### src/rtl/bus_stall_gen_if.sv
// Stall-generator bus bundle: configuration in, inhibit/busy out.
// master = harness side, slave = bus_stall_gen side.
interface bus_stall_gen_if #(
  parameter int CountWidth = 8
);
  logic [1:0]            mode;
  logic [CountWidth-1:0] on_cycles;
  logic [CountWidth-1:0] off_cycles;
  logic [7:0]            density;
  logic                  start;
  logic [15:0]           seed;
  logic                  seed_load;
  logic [CountWidth-1:0] max_stall;
  logic                  inhibit;
  logic                  busy;
`ifdef BUS_STALL_GEN_STATS_EN
  logic [31:0]           stall_count;

  modport master (
    output mode, on_cycles, off_cycles,
    output density, start, seed, seed_load,
    output max_stall,
    input  inhibit, busy, stall_count
  );

  modport slave (
    input  mode, on_cycles, off_cycles,
    input  density, start, seed, seed_load,
    input  max_stall,
    output inhibit, busy, stall_count
  );
`else
  modport master (
    output mode, on_cycles, off_cycles,
    output density, start, seed, seed_load,
    output max_stall,
    input  inhibit, busy
  );

  modport slave (
    input  mode, on_cycles, off_cycles,
    input  density, start, seed, seed_load,
    input  max_stall,
    output inhibit, busy
  );
`endif
endinterface

### src/rtl/bus_stall_gen.sv
// Inhibit back-pressure generator: OFF / PERIODIC / RANDOM / BURST
// patterns with a forward-progress watchdog. Ports: clk, rst_n, bus
// (slave modport: mode, on_cycles, off_cycles, density, start, seed,
// seed_load, max_stall in; inhibit, busy out). Optional macro
// BUS_STALL_GEN_STATS_EN adds the 32-bit stall_count output.
module bus_stall_gen #(
  parameter logic [15:0] LfsrSeed   = 16'hACE1,
  parameter int          CountWidth = 8
) (
  input  logic           clk,
  input  logic           rst_n,
  bus_stall_gen_if.slave bus
);

  localparam logic [1:0] M_OFF = 2'd0;
  localparam logic [1:0] M_PER = 2'd1;
  localparam logic [1:0] M_RND = 2'd2;
  localparam logic [1:0] M_BST = 2'd3;

  localparam logic PH_ON  = 1'b0;
  localparam logic PH_OFF = 1'b1;

  typedef logic [CountWidth-1:0] cnt_t;

  logic [1:0] mode_q;
  cnt_t       cnt_q, cnt_n;
  logic       ph_q, ph_n;
  cnt_t       run_q, run_n;
  logic [15:0] lfsr_q, lfsr_n;
  logic       inh_q, inh_n;
  logic       busy_q, busy_n;

  logic chg;
  logic pat;
  logic eff_on;
  logic frc;
  cnt_t on_last;
  cnt_t off_last;

  assign chg      = (bus.mode != mode_q);
  assign on_last  = bus.on_cycles - cnt_t'(1);
  assign off_last = bus.off_cycles - cnt_t'(1);
  // An empty OFF phase collapses into back-to-back ON phases.
  assign eff_on   = (ph_q == PH_ON) || (bus.off_cycles == '0);

  always_comb begin
    pat    = 1'b0;
    cnt_n  = cnt_q;
    ph_n   = ph_q;
    busy_n = busy_q;
    unique case (1'b1)
      chg || (mode_q == M_OFF): begin
        cnt_n  = '0;
        ph_n   = PH_ON;
        busy_n = 1'b0;
      end
      !chg && (mode_q == M_PER): begin
        if (bus.on_cycles == '0) begin
          cnt_n = '0;
          ph_n  = PH_ON;
        end else if (eff_on) begin
          pat = 1'b1;
          if (cnt_q >= on_last) begin
            cnt_n = '0;
            ph_n  = (bus.off_cycles == '0) ? PH_ON : PH_OFF;
          end else begin
            cnt_n = cnt_q + cnt_t'(1);
            ph_n  = PH_ON;
          end
        end else begin
          if (cnt_q >= off_last) begin
            cnt_n = '0;
            ph_n  = PH_ON;
          end else begin
            cnt_n = cnt_q + cnt_t'(1);
          end
        end
      end
      !chg && (mode_q == M_RND): begin
        pat    = (lfsr_q[7:0] < bus.density);
        cnt_n  = '0;
        ph_n   = PH_ON;
        busy_n = 1'b0;
      end
      !chg && (mode_q == M_BST): begin
        ph_n = PH_ON;
        if (busy_q) begin
          if ((bus.on_cycles == '0) || (cnt_q >= on_last)) begin
            busy_n = 1'b0;
            cnt_n  = '0;
          end else begin
            pat   = 1'b1;
            cnt_n = cnt_q + cnt_t'(1);
          end
        end else if (bus.start && (bus.on_cycles != '0)) begin
          pat    = 1'b1;
          busy_n = 1'b1;
          cnt_n  = '0;
        end
      end
      default: begin
        cnt_n = '0;
      end
    endcase
  end

  // run_q holds the length of the high run currently on inhibit.
  assign frc   = (bus.max_stall != '0) && (run_q == bus.max_stall);
  assign inh_n = pat && !frc && !chg;

  always_comb begin
    run_n = '0;
    if (inh_n) begin
      run_n = (run_q == '1) ? run_q : run_q + cnt_t'(1);
    end
  end

  always_comb begin
    lfsr_n = {1'b0, lfsr_q[15:1]} ^ (lfsr_q[0] ? 16'hB400 : 16'h0000);
    if (bus.seed_load) begin
      lfsr_n = (bus.seed == 16'h0000) ? LfsrSeed : bus.seed;
    end
  end

  always_ff @(posedge clk or negedge rst_n) begin
    if (!rst_n) begin
      mode_q <= M_OFF;
      cnt_q  <= '0;
      ph_q   <= PH_ON;
      run_q  <= '0;
      lfsr_q <= LfsrSeed;
      inh_q  <= 1'b0;
      busy_q <= 1'b0;
    end else begin
      mode_q <= bus.mode;
      cnt_q  <= cnt_n;
      ph_q   <= ph_n;
      run_q  <= run_n;
      lfsr_q <= lfsr_n;
      inh_q  <= inh_n;
      busy_q <= busy_n;
    end
  end

  assign bus.inhibit = inh_q;
  assign bus.busy    = busy_q;

`ifdef BUS_STALL_GEN_STATS_EN
  logic [31:0] stall_q;

  always_ff @(posedge clk or negedge rst_n) begin
    if (!rst_n) begin
      stall_q <= '0;
    end else if (bus.seed_load) begin
      stall_q <= '0;
    end else if (inh_q) begin
      stall_q <= stall_q + 32'd1;
    end
  end

  assign bus.stall_count = stall_q;
`endif

endmodule
### src/flat_wrapper.sv
// flat-port wrapper written by rule: the top's interface ports become plain ports
module bus_stall_gen_flat 
#(
  parameter logic [15:0] LfsrSeed   = 16'hACE1,
  parameter int          CountWidth = 8
)
  (clk, rst_n, bus_mode, bus_on_cycles, bus_off_cycles, bus_density, bus_start, bus_seed, bus_seed_load, bus_max_stall, bus_inhibit, bus_busy);
  bus_stall_gen_if #(.CountWidth(CountWidth)) bus_i ();
  input  logic clk;
  input  logic rst_n;
  input wire logic [$bits(bus_i.mode)-1:0] bus_mode;
  input wire logic [$bits(bus_i.on_cycles)-1:0] bus_on_cycles;
  input wire logic [$bits(bus_i.off_cycles)-1:0] bus_off_cycles;
  input wire logic [$bits(bus_i.density)-1:0] bus_density;
  input wire logic [$bits(bus_i.start)-1:0] bus_start;
  input wire logic [$bits(bus_i.seed)-1:0] bus_seed;
  input wire logic [$bits(bus_i.seed_load)-1:0] bus_seed_load;
  input wire logic [$bits(bus_i.max_stall)-1:0] bus_max_stall;
  output wire logic [$bits(bus_i.inhibit)-1:0] bus_inhibit;
  output wire logic [$bits(bus_i.busy)-1:0] bus_busy;
  assign bus_i.mode = bus_mode;
  assign bus_i.on_cycles = bus_on_cycles;
  assign bus_i.off_cycles = bus_off_cycles;
  assign bus_i.density = bus_density;
  assign bus_i.start = bus_start;
  assign bus_i.seed = bus_seed;
  assign bus_i.seed_load = bus_seed_load;
  assign bus_i.max_stall = bus_max_stall;
  assign bus_inhibit = bus_i.inhibit;
  assign bus_busy = bus_i.busy;
  bus_stall_gen #(.LfsrSeed(LfsrSeed), .CountWidth(CountWidth)) u_core (.clk(clk), .rst_n(rst_n), .bus(bus_i));
endmodule
### config.mk
export PLATFORM = asap7
export DESIGN_NAME = bus_stall_gen_flat
export DESIGN_NICKNAME = d
export VERILOG_FILES = /design/src/rtl/bus_stall_gen_if.sv /design/src/rtl/bus_stall_gen.sv /design/src/flat_wrapper.sv
export SDC_FILE = /design/constraint.sdc
export NUM_CORES = 1
export LEC_CHECK = 0
export ABC_AREA = 1
export BUFFER_PORTS_ARGS = -buffer_cell BUFx4_ASAP7_75t_R
export CORE_MARGIN = 1
export CORE_UTILIZATION = 35
export CORNER = TC
export DETAILED_ROUTE_END_ITERATION = 8
export PLACE_DENSITY = 0.54
export RECOVER_POWER = 50
export SLEW_MARGIN = 25
export SYNTH_ARGS = -nofsm -noshare
export SYNTH_HDL_FRONTEND = slang
export SYNTH_SLANG_ARGS = --single-unit
### constraint.sdc
# times in ps, capacitances in fF
create_clock -name clk -period 346 [get_ports clk]
set_clock_uncertainty 5 [all_clocks]
set_input_delay 103.8 -clock clk [delete_from_list [all_inputs] [get_ports clk]]
set_output_delay 103.8 -clock clk [all_outputs]
set_load 1 [all_outputs]
### asap7_excerpts/config.mk
# Some lines of asap7/config.mk
# A value set with ?= is a default, which the design's own settings replace.
export DONT_USE_CELLS          = *x1p*_ASAP7* *xp*_ASAP7*
export DONT_USE_CELLS          += SDF* ICG*
export IO_PLACER_H             ?= M4
export IO_PLACER_V             ?= M5
export MIN_ROUTING_LAYER       ?= M2
export MIN_CLK_ROUTING_LAYER   ?= M4
export MAX_ROUTING_LAYER       ?= M7
### asap7_excerpts/tech.lef
# Some lines of asap7/lef/asap7_tech_1x_201209.lef
LAYER M1
  TYPE ROUTING ;
  DIRECTION VERTICAL ;
  PITCH 0.036 ;
  WIDTH 0.018 ;
END M1
LAYER M2
  TYPE ROUTING ;
  DIRECTION HORIZONTAL ;
  WIDTH 0.018 ;
  PITCH 0.045 0.036 ;
END M2
LAYER M3
  TYPE ROUTING ;
  DIRECTION VERTICAL ;
  PITCH 0.036 ;
  WIDTH 0.018 ;
END M3
LAYER M4
  TYPE ROUTING ;
  DIRECTION HORIZONTAL ;
  PITCH 0.048 ;
  WIDTH 0.024 ;
END M4
LAYER M5
  TYPE ROUTING ;
  DIRECTION VERTICAL ;
  PITCH 0.048 ;
  WIDTH 0.024 ;
END M5
LAYER M6
  TYPE ROUTING ;
  DIRECTION HORIZONTAL ;
  PITCH 0.064 ;
  WIDTH 0.032 ;
END M6
LAYER M7
  TYPE ROUTING ;
  DIRECTION VERTICAL ;
  PITCH 0.064 ;
  WIDTH 0.032 ;
  TYPE ROUTING ;
  DIRECTION VERTICAL ;
END M7
# Some lines of asap7/lef/asap7sc7p5t_28_R_1x_220121a.lef
SITE asap7sc7p5t
  CLASS CORE ;
  SIZE 0.054 BY 0.270 ;
END asap7sc7p5t
### asap7_excerpts/setRC.tcl
# Some lines of asap7/setRC.tcl
# kohm/um and fF/um, for estimates until the routed wires are extracted.
set_layer_rc -layer M2 -resistance 4.62311E-02 -capacitance 1.84542E-01
set_layer_rc -layer M3 -resistance 3.63251E-02 -capacitance 1.53955E-01
set_layer_rc -layer M4 -resistance 2.03083E-02 -capacitance 1.89434E-01
set_layer_rc -layer M5 -resistance 1.93005E-02 -capacitance 1.71593E-01
set_layer_rc -layer M6 -resistance 1.18619E-02 -capacitance 1.76146E-01
set_layer_rc -layer M7 -resistance 1.25311E-02 -capacitance 1.47030E-01
set_wire_rc -signal -resistance 3.23151E-02 -capacitance 1.73323E-01
set_wire_rc -clock -resistance 5.13971E-02 -capacitance 1.44549E-01
### asap7_excerpts/cells.lib
/* Parts of the Liberty data used for synthesis and timing (excerpt, values as in the source).
   Cells: for some kinds of gate, the type with the most total area after synthesis (run 1). Some
   cells of the worst setup path after layout (run 1) are included. Delay tables are given for some
   arcs of that path. Where several tables fit an arc's edges, the slowest sets its delay; tables
   that set no delay on this path are left out. Further tables are examples, with their first few
   index points only. Units and nominal conditions, the same in each file, are given once.
   Everything else is left out. */
/* asap7/lib/NLDM/asap7sc7p5t_AO_RVT_TT_nldm_211120.lib.gz */
library (asap7sc7p5t_AO_RVT_TT_nldm_211120) {
  delay_model : table_lookup;
  capacitive_load_unit (1,ff);
  leakage_power_unit : "1pW";
  time_unit : "1ps";
  voltage_unit : "1V";
  input_threshold_pct_fall : 50;
  input_threshold_pct_rise : 50;
  nom_temperature : 25;
  nom_voltage : 0.7;
  output_threshold_pct_fall : 50;
  output_threshold_pct_rise : 50;
  slew_lower_threshold_pct_fall : 10;
  slew_lower_threshold_pct_rise : 10;
  slew_upper_threshold_pct_fall : 90;
  slew_upper_threshold_pct_rise : 90;
  operating_conditions (PVT_0P7V_25C) {
    process : 1;
    temperature : 25;
    voltage : 0.7;
  }
  cell (AOI21x1_ASAP7_75t_R) {
    area : 0.11664;
    leakage_power () {
      value : 126.959;
    }
    pin (Y) {
      direction : output;
      function : "(!A1 * !B) + (!A2 * !B)";
    }
    pin (A1) {
      direction : input;
      capacitance : 1.11252;
      rise_capacitance : 1.09883;
      fall_capacitance : 1.11252;
    }
    pin (A2) {
      direction : input;
      capacitance : 0.963289;
      rise_capacitance : 0.963289;
      fall_capacitance : 0.962465;
    }
    pin (B) {
      direction : input;
      capacitance : 1.13437;
      rise_capacitance : 1.13437;
      fall_capacitance : 1.1324;
    }
  }
}
/* asap7/lib/NLDM/asap7sc7p5t_INVBUF_RVT_TT_nldm_220122.lib.gz */
library (asap7sc7p5t_INVBUF_RVT_TT_nldm_211120) {
  lu_table_template (delay_template_7x7_x1) {
    variable_1 : input_net_transition;
    variable_2 : total_output_net_capacitance;
  }
  cell (BUFx3_ASAP7_75t_R) {
    area : 0.08748;
    pin (Y) {
      direction : output;
      function : "A";
      timing () {
        related_pin : "A";
        timing_sense : positive_unate;
        timing_type : combinational;
        cell_fall (delay_template_7x7_x1) {
          index_1 ("5, 10, 20, 40, 80, 160, 320");
          index_2 ("1.44, 2.88, 5.76, 11.52, 23.04, 46.08, 92.16");
          values ( \
            "16.6395, 18.8667, 22.6254, 29.2754, 41.9648, 67.0208, 116.975", \
            "18.3329, 20.5664, 24.3236, 30.9962, 43.6936, 68.7655, 118.733", \
            "22.0225, 24.2364, 27.9728, 34.4761, 47.1618, 72.2073, 122.171", \
            "28.2286, 30.5576, 34.4179, 41.1153, 53.6814, 78.6843, 128.637", \
            "36.802, 39.3076, 43.3931, 50.3196, 63.009, 88.0221, 137.98", \
            "48.5232, 51.374, 55.7983, 62.9923, 75.8811, 100.929, 150.946", \
            "64.3952, 67.6884, 72.6856, 80.5673, 93.6845, 118.575, 168.232" \
          );
        }
      }
    }
    pin (A) {
      direction : input;
      capacitance : 0.62959;
      rise_capacitance : 0.62959;
      fall_capacitance : 0.629566;
    }
  }
}
/* asap7/lib/NLDM/asap7sc7p5t_OA_RVT_TT_nldm_211120.lib.gz */
library (asap7sc7p5t_OA_RVT_TT_nldm_211120) {
  lu_table_template (delay_template_7x7_x1) {
    variable_1 : input_net_transition;
    variable_2 : total_output_net_capacitance;
  }
  cell (OAI21x1_ASAP7_75t_R) {
    area : 0.11664;
    pin (Y) {
      direction : output;
      function : "(!A1 * !A2) + (!B)";
      timing () {
        related_pin : "B";
        timing_sense : negative_unate;
        timing_type : combinational;
        when : "(!A1 * A2)";
        cell_fall (delay_template_7x7_x1) {
          index_1 ("5, 10, 20, 40, 80, 160, 320");
          index_2 ("0.72, 1.44, 2.88, 5.76, 11.52, 23.04, 46.08");
          values ( \
            "8.22744, 10.3949, 14.5718, 22.8155, 39.2879, 71.8663, 137.19", \
            "9.81541, 11.8825, 16.1018, 24.424, 40.7615, 73.4679, 138.733", \
            "12.418, 15.0063, 19.373, 27.5656, 44.0847, 76.5652, 142.019", \
            "15.9785, 19.4435, 25.0625, 34.3845, 50.7779, 83.1818, 148.368", \
            "20.6534, 25.3402, 32.9824, 45.1841, 64.108, 96.8758, 162.109", \
            "26.772, 32.9743, 43.1117, 59.5788, 85.2036, 123.983, 189.428", \
            "34.6669, 42.8067, 56.4126, 78.2367, 112.787, 164.733, 242.815" \
          );
        }
      }
    }
    pin (A1) {
      direction : input;
      capacitance : 1.1124;
      rise_capacitance : 1.1124;
      fall_capacitance : 1.09705;
    }
    pin (A2) {
      direction : input;
      capacitance : 0.952497;
      rise_capacitance : 0.952497;
      fall_capacitance : 0.952422;
    }
    pin (B) {
      direction : input;
      capacitance : 1.25069;
      rise_capacitance : 1.24855;
      fall_capacitance : 1.25069;
    }
  }
}
/* asap7/lib/NLDM/asap7sc7p5t_SEQ_RVT_TT_nldm_220123.lib */
library (asap7sc7p5t_SEQ_RVT_TT_nldm_220123) {
  power_lut_template (passive_power_template_7x1) {
    variable_1 : input_transition_time;
  }
  cell (DFFASRHQNx1_ASAP7_75t_R) {
    area : 0.37908;
    leakage_power () {
      value : 288.555;
    }
    pin (QN) {
      direction : output;
      function : "IQN";
    }
    pin (CLK) {
      direction : input;
      capacitance : 0.462899;
      rise_capacitance : 0.462899;
      fall_capacitance : 0.461096;
      internal_power () {
        when : "(!D * !RESETN * !SETN * !QN)";
        rise_power (passive_power_template_7x1) {
          index_1 ("5, 10, 20");
          values ( \
            "0.267014, 0.264108, 0.259228" \
          );
        }
      }
    }
    pin (D) {
      direction : input;
      capacitance : 0.561679;
      rise_capacitance : 0.561679;
      fall_capacitance : 0.558755;
    }
    pin (RESETN) {
      direction : input;
      capacitance : 0.73979;
      rise_capacitance : 0.73979;
      fall_capacitance : 0.737324;
    }
    pin (SETN) {
      direction : input;
      capacitance : 1.07945;
      rise_capacitance : 1.07724;
      fall_capacitance : 1.07945;
    }
    ff (IQN,IQNN) {
      clear : "!SETN";
      clocked_on : "CLK";
      next_state : "!D";
      preset : "!RESETN";
    }
  }
}
/* asap7/lib/NLDM/asap7sc7p5t_SIMPLE_RVT_TT_nldm_211120.lib.gz */
library (asap7sc7p5t_SIMPLE_RVT_TT_nldm_211120) {
  lu_table_template (delay_template_7x7_x1) {
    variable_1 : input_net_transition;
    variable_2 : total_output_net_capacitance;
  }
  cell (AND3x4_ASAP7_75t_R) {
    area : 0.20412;
    pin (Y) {
      direction : output;
      function : "(A * B * C)";
      timing () {
        related_pin : "C";
        timing_sense : positive_unate;
        timing_type : combinational;
        cell_rise (delay_template_7x7_x1) {
          index_1 ("5, 10, 20, 40, 80, 160, 320");
          index_2 ("2.88, 5.76, 11.52, 23.04, 46.08, 92.16, 184.32");
          values ( \
            "27.9807, 32.2054, 39.2313, 51.5948, 74.9552, 120.961, 212.702", \
            "29.1977, 33.4311, 40.4512, 52.8164, 76.175, 122.193, 213.932", \
            "31.2124, 35.4305, 42.4532, 54.8187, 78.1851, 124.199, 215.941", \
            "34.5504, 38.8005, 45.8211, 58.2186, 81.5913, 127.594, 219.334", \
            "39.4374, 43.837, 51.0378, 63.6578, 87.092, 133.154, 224.854", \
            "46.3679, 50.9219, 58.3003, 71.0348, 94.6331, 140.882, 232.65", \
            "54.2965, 59.2569, 67.0111, 80.1116, 103.843, 149.985, 241.94" \
          );
        }
      }
    }
    pin (A) {
      direction : input;
      capacitance : 0.994911;
      rise_capacitance : 0.993495;
      fall_capacitance : 0.994911;
    }
    pin (B) {
      direction : input;
      capacitance : 0.952843;
      rise_capacitance : 0.952843;
      fall_capacitance : 0.916372;
    }
    pin (C) {
      direction : input;
      capacitance : 0.984791;
      rise_capacitance : 0.984791;
      fall_capacitance : 0.947261;
    }
  }
  cell (NOR2x1_ASAP7_75t_R) {
    area : 0.08748;
    leakage_power () {
      value : 82.0628;
    }
    pin (Y) {
      direction : output;
      function : "(!A * !B)";
    }
    pin (A) {
      direction : input;
      capacitance : 1.00136;
      rise_capacitance : 0.963743;
      fall_capacitance : 1.00136;
    }
    pin (B) {
      direction : input;
      capacitance : 1.01718;
      rise_capacitance : 1.01718;
      fall_capacitance : 1.01471;
    }
  }
  cell (XOR2x2_ASAP7_75t_R) {
    area : 0.16038;
    leakage_power () {
      value : 239.295;
    }
    pin (Y) {
      direction : output;
      function : "(A * !B) + (!A * B)";
    }
    pin (A) {
      direction : input;
      capacitance : 0.920837;
      rise_capacitance : 0.839147;
      fall_capacitance : 0.920837;
    }
    pin (B) {
      direction : input;
      capacitance : 0.972031;
      rise_capacitance : 0.972031;
      fall_capacitance : 0.964337;
    }
  }
}
Cells and area after synthesis (run 1), for the excerpt's cell types --
Cells by type:
- DFFASRHQNx1 | count 37, area 14.026 sq um
- NOR2x1 | count 49, area 4.287 sq um
- AOI21x1 | count 25, area 2.916 sq um
- XOR2x2 | count 18, area 2.887 sq um
- OAI21x1 | count 22, area 2.566 sq um
- types not in the excerpt (30) | count 159, area 14.930 sq um
- all cells | count 310, area 41.611 sq um

Slew, load and delay along the final worst setup path (run 1) --
With extracted wires. A load is pins plus wire; the timer also models wire resistance, so a delay can differ from the table's value at that load.
Launch: path kind input to register, arrival at the input port 103.8 ps
Arcs:
- BUFx4 | arc A to Y, edge in and out fall to fall, input wire delay 0.0 ps, input slew 0.1 ps, load 2.73 fF, arc delay 24.4 ps, arrival at the output 128.2 ps
- NOR2x2 | arc A to Y, edge in and out fall to rise, input wire delay 0.2 ps, input slew 12.8 ps, load 11.40 fF, arc delay 30.4 ps, arrival at the output 158.8 ps
- AND3x4 | arc C to Y, edge in and out rise to rise, input wire delay 2.4 ps, input slew 57.1 ps, load 3.21 fF, arc delay 37.1 ps, arrival at the output 198.2 ps
- AOI21x1 | arc A2 to Y, edge in and out rise to fall, input wire delay 0.2 ps, input slew 15.7 ps, load 3.16 fF, arc delay 17.4 ps, arrival at the output 215.8 ps
- NOR2x2 | arc A to Y, edge in and out fall to rise, input wire delay 0.2 ps, input slew 29.7 ps, load 2.13 fF, arc delay 16.5 ps, arrival at the output 232.5 ps
- NOR2x1 | arc B to Y, edge in and out rise to fall, input wire delay 0.2 ps, input slew 20.1 ps, load 1.04 fF, arc delay 13.1 ps, arrival at the output 245.7 ps
- OAI21x1 | arc A2 to Y, edge in and out fall to rise, input wire delay 0.1 ps, input slew 21.8 ps, load 1.28 fF, arc delay 16.9 ps, arrival at the output 262.7 ps
- OAI21x1 | arc B to Y, edge in and out rise to fall, input wire delay 0.1 ps, input slew 23.7 ps, load 3.51 fF, arc delay 22.1 ps, arrival at the output 284.9 ps
- OAI21x1 | arc A2 to Y, edge in and out fall to rise, input wire delay 0.3 ps, input slew 29.3 ps, load 2.08 fF, arc delay 21.8 ps, arrival at the output 307.0 ps
- OAI21x1 | arc A1 to Y, edge in and out rise to fall, input wire delay 0.3 ps, input slew 28.0 ps, load 2.04 fF, arc delay 16.2 ps, arrival at the output 323.5 ps
- BUFx3 | arc A to Y, edge in and out fall to fall, input wire delay 0.1 ps, input slew 19.8 ps, load 3.44 fF, arc delay 24.8 ps, arrival at the output 348.3 ps
- NOR2x1 | arc B to Y, edge in and out fall to rise, input wire delay 0.2 ps, input slew 12.8 ps, load 0.84 fF, arc delay 10.9 ps, arrival at the output 359.5 ps
End of the path: arrival time 359.6 ps, data required time 378.4 ps, path slack 18.8 ps

==> impl_metrics.toml, run 1 <==
[status]
outcome = "finished, final reports clean"

[finish]
drive_above_1_share_pct = 34.1
nets = 491
design_area_um2 = 55.1
diodes = 0
syn2layout_area_growth_pct = 32.4

[setup_path]
cpMostUsedCell = "OAI21x1"
startpoint_type = "primary input"
crit_path_cell_trace = "BUFx4 -> NOR2x2 -> AND3x4 -> AOI21x1 -> NOR2x2 -> NOR2x1 -> OAI21x1 -> OAI21x1 -> OAI21x1 -> OAI21x1 -> BUFx3 -> NOR2x1"
endpoint_kind = "flop"
slowest_stage = "AND3x4"
critPathMaxStageDelay_ps = 37
worstPathArrival_ps = 360
critPathMaxFanout = 9
path_class = "in -> reg"
required_ps = 378

[die]
start_util_pct = 35.5
die-area_um2 = 166
die_y_um = 12.9
core_area_um2 = 117
rows = 40
die_w_um = 12.9
io_pins = 56

[synth]
yosys.cell_types.count = 35
yosys-top-cells-count = "NOR2x1, INVx1, DFFASRHQNx1"
synth_area_per_cell_um2 = 0.134
async_flop_share_pct = 100
yosys.area.top_type = "DFFASRHQNx1"
synth_area_leaders = "DFFASRHQNx1, NOR2x1, AOI21x1"
synth_seq_cells = 37
syn_area_um2 = 41.6
ys_seq_area_share_pct = 33.7
yosysWarnings = 1
synth_top_area_share_pct = 33.7
synth_cells = 310
ys.flop_type = "DFFASRHQNx1"
synth.most_common_cell = "NOR2x1"

[global_route]
grt_pass1_vias = 3062
gr-usage-all-layers_pct = 6.13
grt_max_degree = 38
grt_pass1_wl_um = 1350
grt.overflow.total = 0

[detailed_routing]
first_iter_violations = 33
vias_per_cell = 5.78
finalWirelength_um = 784
route.vias.total = 2989
dr.pass1.iters = 2
post_drt_wl_per_cell_um = 1.52
drc = 0
ant_nets = 0

[clocking]
clockBufferDepth = 2
h-tree-depth = 2
ctsResizeCount = 0
clockRootBuffer = "BUFx4"
numCtsBuffers = 5
clk_pin_slew_ps = 21
tritoncts = "done"
cts_sinks = 37
postCtsSetupBuffers = 0
cts_hold_buf = 0
clk_latency_ps = 56

[flow_run]
cap_violations = 0

[hold_path]
min_path_type = "reg -> reg"

[sta]
period_needed_ps = 327
worst_pin_slew_ps = 178
clock.fmax_ghz = 3.06
timing.final.ws_setup_ps = 18.8
timing.slew.headroom_pct = 44.3
setup_violations = 0
period_share_pct = 94.6
final_hold_viol_count = 0
slew_violations = 0
rsz0062_at_grt = "no"
holdWs_ps = 48.8

[placement]
hpwl_um = 662
placed_area_um2 = 54.3
finalWeightedCongestion = 0.525
io_buffers = 55
dp_slack_ps = -42.9

[power]
fin_total_pwr_w = 0.000259
cellLeakagePower_nw = 42.2
p_per_area_nw_per_um2 = 4700
ir_worst_vdd_mv = 2.06
## worst paths after layout
kind,depth (start not counted),startpoint,slack [ps],endpoint
setup reg to reg,10,u_core.run_q[0]$_DFFE_PN0P_,21,u_core.run_q[4]$_DFFE_PN0P_
hold reg to reg,1,u_core.lfsr_q[8]$_DFF_PN0_,49,u_core.lfsr_q[7]$_DFF_PN1_
hold / removal,1,u_core.lfsr_q[8]$_DFF_PN0_,49,u_core.lfsr_q[7]$_DFF_PN1_
min in group asynchronous,1,rst_n,69,u_core.lfsr_q[2]$_DFF_PN0_
setup / recovery,12,bus_on_cycles[0],19,u_core.run_q[4]$_DFFE_PN0P_
max in group asynchronous,1,rst_n,182,u_core.lfsr_q[7]$_DFF_PN1_
## routing by layer
| metal | GRT usage (%) | vias up | routed length, um |
|---|---|---|---|
| M1 | - | 1232 | - |
| M2 | 13.7 | 1618 | 325 |
| M3 | 12.4 | 105 | 377 |
| M4 | 1.92 | 34 | 47 |
| M5 | 1.99 | 0 | 33 |
| M6 | 0 | 0 | 0 |
| M7 | 0 | - | 0 |
## layout by cell type, fill, tap and decap left out, types with 4 or more instances in the layout
cell type	n
NOR2x2	6
AOI22x1	11
BUFx6f	5
BUFx3	31
BUFx4	59
NOR3x1	5
AND2x2	7
OAI21x1	22
INVx1	39
DFFASRHQNx1	37
XNOR2x2	5
NAND3x1	5
OR3x1	4
TIEHIx1	37
AND3x1	7
XOR2x2	18
NOR2x1	47
AOI21x1	25
AO21x1	17
NAND2x1	22
## critical path: cells and delay by family
family / cells / cell delay (ps)
AND/OR/NAND/NOR: 5 / 108
AO/OA/AOI/OAI: 5 / 94
buffers and inverters: 2 / 49
## layout make-up
type                    count  area [um2]
multi-input cells         224        25.5
fillers                   646        62.1
tie cells                  37        1.62
clock buffers               6       0.685
repair buffers             91        9.03
well taps                  80        2.33
clock inverters             1      0.0875
flip-flops and latches     37        14.0
inverters                  41        1.82
## kinds of logic after synthesis
kind of cell	synth area share (%)
and+or+nand+nor	28.3
other	0.105
AOI/OAI and AO/OA	22.7
adders and majority gates	0.315
buffers and inverters	5.61
xor gates and xnor gates	9.29
DFF	33.7
## through the flow
step | setup TNS [ps] | std cells | utilization, %
after floorplan | -95.7 | 346 | -
after global placement | -675 | 510 | 46.4
after detailed placement | -699 | 510 | 46.4
after CTS | 0 | 517 | 47.0
after global routing | 0 | 517 | 47.0
final | 0 | 517 | 47.0
## sequential cells by signal, summed over array words and instances, names as in the netlist
register and cells:
u_core.lfsr_q 16, u_core.bus.inhibit 1, u_core.ph_q 1, u_core.bus.busy 1
u_core.cnt_q 8, u_core.mode_q 2, u_core.run_q 8
## where the power goes
part | internal (W) | switching (W)
Clock | 0.0000372 | 0.0000413
Combinational | 0.0000421 | 0.0000391
Sequential | 0.0000935 | 0.00000555
Total | 0.000173 | 0.0000860
(Power assumes the default switching activity.)
==> inputs of run 2 (changes only) <==
- ABC_AREA: 1 -> default
==> run 2 against run 1 <==
Net effect:
- the run now ends with negative setup slack unresolved
- count of clock-buffer cells in the layout rose by 1
- worst hold slack better by 1.2 ps
- non-clock buffer count up 17
- register-to-register slack got worse by 32 ps
- sequential cell count is the same
- sequential power fell by 0.7%
- sequential share of layout area is 1.3 points higher
- core utilization grew 4.0 points
- clock power increased by 7.1%
- area after synthesis decreased by 10%
- critical endpoint is now u_core.run_q[0]$_DFFE_PN0P_
- largest cell class unchanged
==> impl_metrics.toml, run 2 <==
[status]
outcome = "finished, violations left"
violations = "negative setup slack"

[synth]
synthAdderAreaFrac_pct = 2.11
synth_cells = 258
synth_top_area_share_pct = 37.7
synth_area_leaders = "DFFASRHQNx1, XNOR2x2, OA21x2"
synth.most_common_cell = "DFFASRHQNx1"
synth_comb_area_leader = "compound AO/OA/AOI/OAI gates"
synth_area_per_cell_um2 = 0.144
ys_seq_area_share_pct = 37.7
async_flop_share_pct = 100
synthSimpleGateAreaFrac_pct = 22.3
synth-xor-area-share_pct = 10.3
yosys-top-cells-count = "DFFASRHQNx1, NAND2x1, INVx1, OA21x2, XNOR2x2"
synth_seq_cells = 37
yosys.area.top_type = "DFFASRHQNx1"
yosysWarnings = 1
synth-compound-area-share_pct = 23.6
ys.flop_type = "DFFASRHQNx1"
syn_area_um2 = 37.3
yosys.cell_types.count = 34

[clocking]
clk_pin_slew_ps = 35
cts_hold_buf = 0
tritoncts = "done"
h-tree-depth = 2
clockRootBuffer = "BUFx2"
clk_latency_ps = 54
clockBufferDepth = 2
cts_sinks = 37
numCtsBuffers = 5

[setup_path]
critPathTopFamily = "simple AND/OR/NAND/NOR gates"
crit_path_cell_trace = "BUFx12f -> OR5x1 -> OR4x1 -> OA211x2 -> OR2x2 -> OA21x2 -> OA211x2 -> OA31x2 -> BUFx6f -> AND2x4"
endpoint_kind = "flop"
ff2ff_path_depth = 9
required_ps = 392
slowest_stage = "OR5x1"
worst-path-buf-inv = 2
path_class = "in -> reg"
reg2reg_slack_ps = -11
critPathMaxStageDelay_ps = 64
worstPathArrival_ps = 416
critPathMaxFanout = 5
startpoint_type = "primary input"
regToRegStartpoint = "u_core.cnt_q[2]$_DFFE_PN0P_"
cpMostUsedCell = "OA211x2"
timing.rr.end = "u_core.cnt_q[5]$_DFFE_PN0P_"

[hold_path]
min_path_type = "in -> reg"
hold_path_end = "u_core.mode_q[1]$_DFF_PN0_"
whs_path_depth = 1
min-delay-start = "bus_mode[1]"

[placement]
hpwl_um = 627
dp_slack_ps = -101
dp.cells = 466
io_buffers = 55
finalWeightedCongestion = 0.563

[detailed_routing]
first_iter_violations = 64
wl_m4_um = 54
route.vias.total = 2948
dr.pass1.iters = 3
drt-m2-wl_um = 319
vias_per_cell = 6.17
m3_wirelength_um = 357
finalWirelength_um = 775
drc = 0
highest_layer = "M5"
post_drt_wl_per_cell_um = 1.62
ant_nets = 0

[finish]
final_cell_mix = "BUFx3, BUFx4, DFFASRHQNx1, TIEHIx1, NAND2x1"
largest_reg_flops = 16
top_register = "u_core.lfsr_q"
diodes = 0
nFillCells = 558
top_regs = "u_core.lfsr_q x16, u_core.cnt_q x8, u_core.run_q x8"
utilization_pct = 51.0
stdcell_count = 478
syn2layout_area_growth_pct = 40.4
nets = 457
final_common_cell = "BUFx3"
drive_above_1_share_pct = 52.0

[global_route]
grt.overflow.total = 0
grt_pass1_wl_um = 1300
grt_pass1_vias = 2965
grt_max_degree = 38
gr-usage-all-layers_pct = 6.56

[die]
die_w_um = 12.3
core_area_um2 = 102
die-area_um2 = 152
io_pins = 56
start_util_pct = 36.3
die_y_um = 12.3
rows = 37

[sta]
period_needed_ps = 371
worst_pin_slew_ps = 184
holdWs_ps = 50.0
clock.fmax_ghz = 2.70
timing.slew.headroom_pct = 42.4
period_share_pct = 107
rsz0062_at_grt = "yes"
timing.final.ws_setup_ps = -24.6
slew_violations = 0
setup_violations = 19
final_hold_viol_count = 0

[power]
cellLeakagePower_nw = 44.5
fin_total_pwr_w = 0.000259
p_per_area_nw_per_um2 = 4950
ir_worst_vdd_mv = 2.03

[flow_run]
cap_violations = 0
run 2: metrics by stage:
step	cell area (um2)	setup TNS [ps]
4_1_cts	52.1	-345
6_report	52.3	-346
3_5_place_dp	50.5	-1667
2_1_floorplan	38.9	-1009
3_3_place_gp	50.5	-1645
5_1_grt	52.3	-368
run 2: cell families after synthesis:
logic type	count (synthesis)
compound gates	73
simple gates	90
other cells	1
fa+ha+maj	6
xor+xnor	24
flops	37
buf+inv	27
run 2: what timing repair did:
| action | 4_1_cts | 5_1_grt |
|---|---|---|
| resized for setup | 12 | 2 |
| setup endpoints to repair | 19 | 19 |
| setup buffers | 3 | 1 |
| hold endpoints to repair | 0 | 0 |
| pin swaps | 26 | 16 |
run 2: power breakdown:
group | leakage, nW | internal, W | switching, W
clock | 1.06 | 0.0000403 | 0.0000438
combinational | 37.4 | 0.0000466 | 0.0000297
sequential | 6.02 | 0.0000940 | 0.00000436
total | 44.5 | 0.000181 | 0.0000779
run 2: layer usage:
metal  vias to the layer above  track usage, %
M5                           0            2.43
M7                           -               0
M2                        1606            15.6
M1                        1186               -
M3                         117            12.4
M6                           0               0
M4                          39            1.90
run 2: area by class of cell:
cell class	instances	area [um2]	share of cell area [%]
tap	74	2.16	4.12
inverter	21	0.933	1.78
tie	37	1.62	3.09
clock inverter	1	0.0875	0.167
sequential	37	14.0	26.8
clock buffer	7	0.773	1.48
multi-input combinational	193	21.9	41.9
timing repair buffer	108	10.8	20.6
run 2: worst reg2reg max path, stage by stage (launching register included):
cell and delay [ps]:
DFFASRHQNx1 79, BUFx3 32, AO22x1 26, AO32x1 32
AO31x2 21, AO221x1 29, OA211x2 35, OR2x2 25
AO22x2 36, OA211x2 35
run 2: worst max-delay path by stage:
| stage | start | end | cells past startpoint |
|---|---|---|---|
| 2_1_floorplan | bus_on_cycles[4] | u_core.run_q[5]$_DFFE_PN0P_ | 10 |
| 3_3_place_gp | bus_on_cycles[4] | u_core.run_q[5]$_DFFE_PN0P_ | 9 |
| 3_5_place_dp | bus_on_cycles[4] | u_core.run_q[5]$_DFFE_PN0P_ | 9 |
| 4_1_cts | bus_on_cycles[1] | u_core.run_q[7]$_DFFE_PN0P_ | 10 |
| 5_1_grt | bus_on_cycles[4] | u_core.run_q[7]$_DFFE_PN0P_ | 10 |
| 6_report | bus_on_cycles[4] | u_core.run_q[0]$_DFFE_PN0P_ | 10 |
==> inputs of run 3 (changes only) <==
- CELL_PAD_IN_SITES_DETAIL_PLACEMENT: default -> 1
- CELL_PAD_IN_SITES_GLOBAL_PLACEMENT: default -> 1
- PLACE_DENSITY: 0.54 -> 0.65
==> run 3 against run 2 <==
Net effect:
- the run still ends with negative setup slack unresolved
- worst hold slack better by 0.14 ps
- sequential cell count stayed put
- sequential share of layout area is 0.075 points higher
- critical endpoint is now u_core.run_q[5]$_DFFE_PN0P_
- largest cell class unchanged
==> impl_metrics.toml, run 3 (synthesis results as in run 2) <==
[status]
outcome = "finished, violations left"
violations = "negative setup slack"

[power]
pwr-share-seq_pct = 39.9
p_switching_w = 0.0000776
combPwrFrac_pct = 31.2
cellLeakagePower_nw = 44.1
p_int_w = 0.000169
clkPwrFrac_pct = 28.9
ir_worst_vdd_mv = 1.79
p_per_area_nw_per_um2 = 4720
fin_total_pwr_w = 0.000246
netSwitchingFraction_pct = 31.5

[die]
rows = 37
die_y_um = 12.3
io_pins = 56
die_w_um = 12.3
core_area_um2 = 102
die-area_um2 = 152
start_util_pct = 36.3

[detailed_routing]
first_iter_violations = 86
finalWirelength_um = 834
route.vias.total = 3025
vias_per_cell = 6.36
highest_layer = "M5"
m3_wirelength_um = 400
dr.pass1.iters = 2
post_drt_wl_per_cell_um = 1.75
ant_nets = 0
wl_m4_um = 54
drt-m2-wl_um = 337
drc = 0

[setup_path]
startpoint_type = "primary input"
cpMostUsedCell = "OA211x2"
required_ps = 387
path_class = "in -> reg"
reg2reg_slack_ps = -11
critPathMaxFanout = 5
slowest_stage = "OR5x1"
worstPathArrival_ps = 408
critPathMaxStageDelay_ps = 54
timing.rr.end = "u_core.cnt_q[5]$_DFFE_PN0P_"
endpoint_kind = "flop"
regToRegStartpoint = "u_core.cnt_q[1]$_DFFE_PN0P_"
crit_path_cell_trace = "BUFx12f -> OR5x1 -> OR4x1 -> OA211x2 -> OR2x2 -> OA21x2 -> OA211x2 -> OA31x2 -> OA211x2"
ff2ff_path_depth = 9

[sta]
setup_violations = 15
rsz0062_at_grt = "yes"
slew_violations = 0
clock.fmax_ghz = 2.73
period_share_pct = 106
timing.final.ws_setup_ps = -20.3
worst_pin_slew_ps = 185
tns_ps = -126
period_needed_ps = 366
final_hold_viol_count = 0
timing.slew.headroom_pct = 42.3

[clocking]
numCtsBuffers = 5
clk_latency_ps = 54
cts_hold_buf = 0
cts_sinks = 37
clockRootBuffer = "BUFx2"
h-tree-depth = 2
clockBufferDepth = 2
clk_pin_slew_ps = 37
tritoncts = "done"

[global_route]
grt_max_degree = 38
gr-usage-all-layers_pct = 6.91
grt_pass1_vias = 3001
grt.overflow.total = 0
grt_pass1_wl_um = 1370

[placement]
io_buffers = 55
finalWeightedCongestion = 0.521
hpwl_um = 681
dp.cells = 463

[finish]
top_regs = "u_core.lfsr_q x16, u_core.cnt_q x8, u_core.run_q x8"
nets = 456
diodes = 0
syn2layout_area_growth_pct = 40.0
largest_reg_flops = 16
final_common_cell = "BUFx3"
stdcell_count = 476
final_cell_mix = "BUFx3, BUFx4, DFFASRHQNx1, TIEHIx1, NAND2x1"
top_register = "u_core.lfsr_q"
drive_above_1_share_pct = 52.2

[hold_path]
min_path_type = "in -> reg"
hold_path_end = "u_core.mode_q[0]$_DFF_PN0_"
min-delay-start = "bus_mode[0]"
whs_path_depth = 1

[flow_run]
cap_violations = 0
==> run 3: cell count changes in the layout (fill, tap and decap cells not counted), sizes merged <==
cell and change:
BUF -3, OA31 +1
==> run 3: final cells by class <==
cell class	instances	area (um2)
fill	704	50.3
multi-input combinational	194	22.0
sequential	37	14.0
timing repair buffer	106	10.8
inverter	21	0.933
clock buffer	6	0.569
tap	74	2.16
tie	37	1.62
clock inverter	1	0.0729
==> run 3: per-stage QoR <==
| stage | hold WS, ps | setup slack [ps] | utilization (%) | cell area, um2 |
|---|---|---|---|---|
| floorplan | 57.5 | -78.0 | - | 38.9 |
| global placement | 58.9 | -91.0 | 49.1 | 50.3 |
| detailed placement | 59.4 | -92.8 | 49.1 | 50.3 |
| CTS | 49.1 | -22.7 | 50.7 | 51.9 |
| global route | 46.2 | -22.0 | 50.9 | 52.2 |
| finish | 50.2 | -20.3 | 50.9 | 52.2 |
==> run 3: per-layer routing <==
layer  up-vias  track usage (%)
M2        1689             15.9
M7           -                0
M3         116             13.7
M4          34             1.80
M5           0             2.43
M1        1186                -
M6           0                0
==> run 3: what timing repair did <==
action,CTS,global route
pin swaps,27,7
resized for setup,15,3
setup endpoints to repair,19,17
setup buffers,4,1
gates cloned,1,0
==> run 3: worst max path at each step <==
stage / endpoint / start / slack (ps) / cells after the start
after global routing: u_core.run_q[5]$_DFFE_PN0P_ / bus_on_cycles[4] / -22 / 9
after CTS: u_core.run_q[5]$_DFFE_PN0P_ / bus_on_cycles[1] / -23 / 9
after detailed placement: u_core.run_q[5]$_DFFE_PN0P_ / bus_on_cycles[4] / -93 / 9
after floorplan: u_core.run_q[5]$_DFFE_PN0P_ / bus_on_cycles[4] / -78 / 10
after global placement: u_core.run_q[5]$_DFFE_PN0P_ / bus_on_cycles[4] / -91 / 9
final: u_core.run_q[5]$_DFFE_PN0P_ / bus_on_cycles[4] / -20 / 9
==> run 3: power groups by stage <==
stage | logic [W] | clock network, W | registers, W
floorplan | 0.0000385 | 0 | 0.000102
global placement | 0.0000744 | 0 | 0.000101
detailed placement | 0.0000751 | 0 | 0.000101
CTS | 0.0000767 | 0.0000717 | 0.0000983
global route | 0.0000806 | 0.0000754 | 0.0000985
finish | 0.0000769 | 0.0000712 | 0.0000982
==> run 3: critical path: cells and delay by family <==
kind                   cells  cell delay [ps]
buffers and inverters      1               13
AND/OR/NAND/NOR            3              117
AO/OA/AOI/OAI              5              173
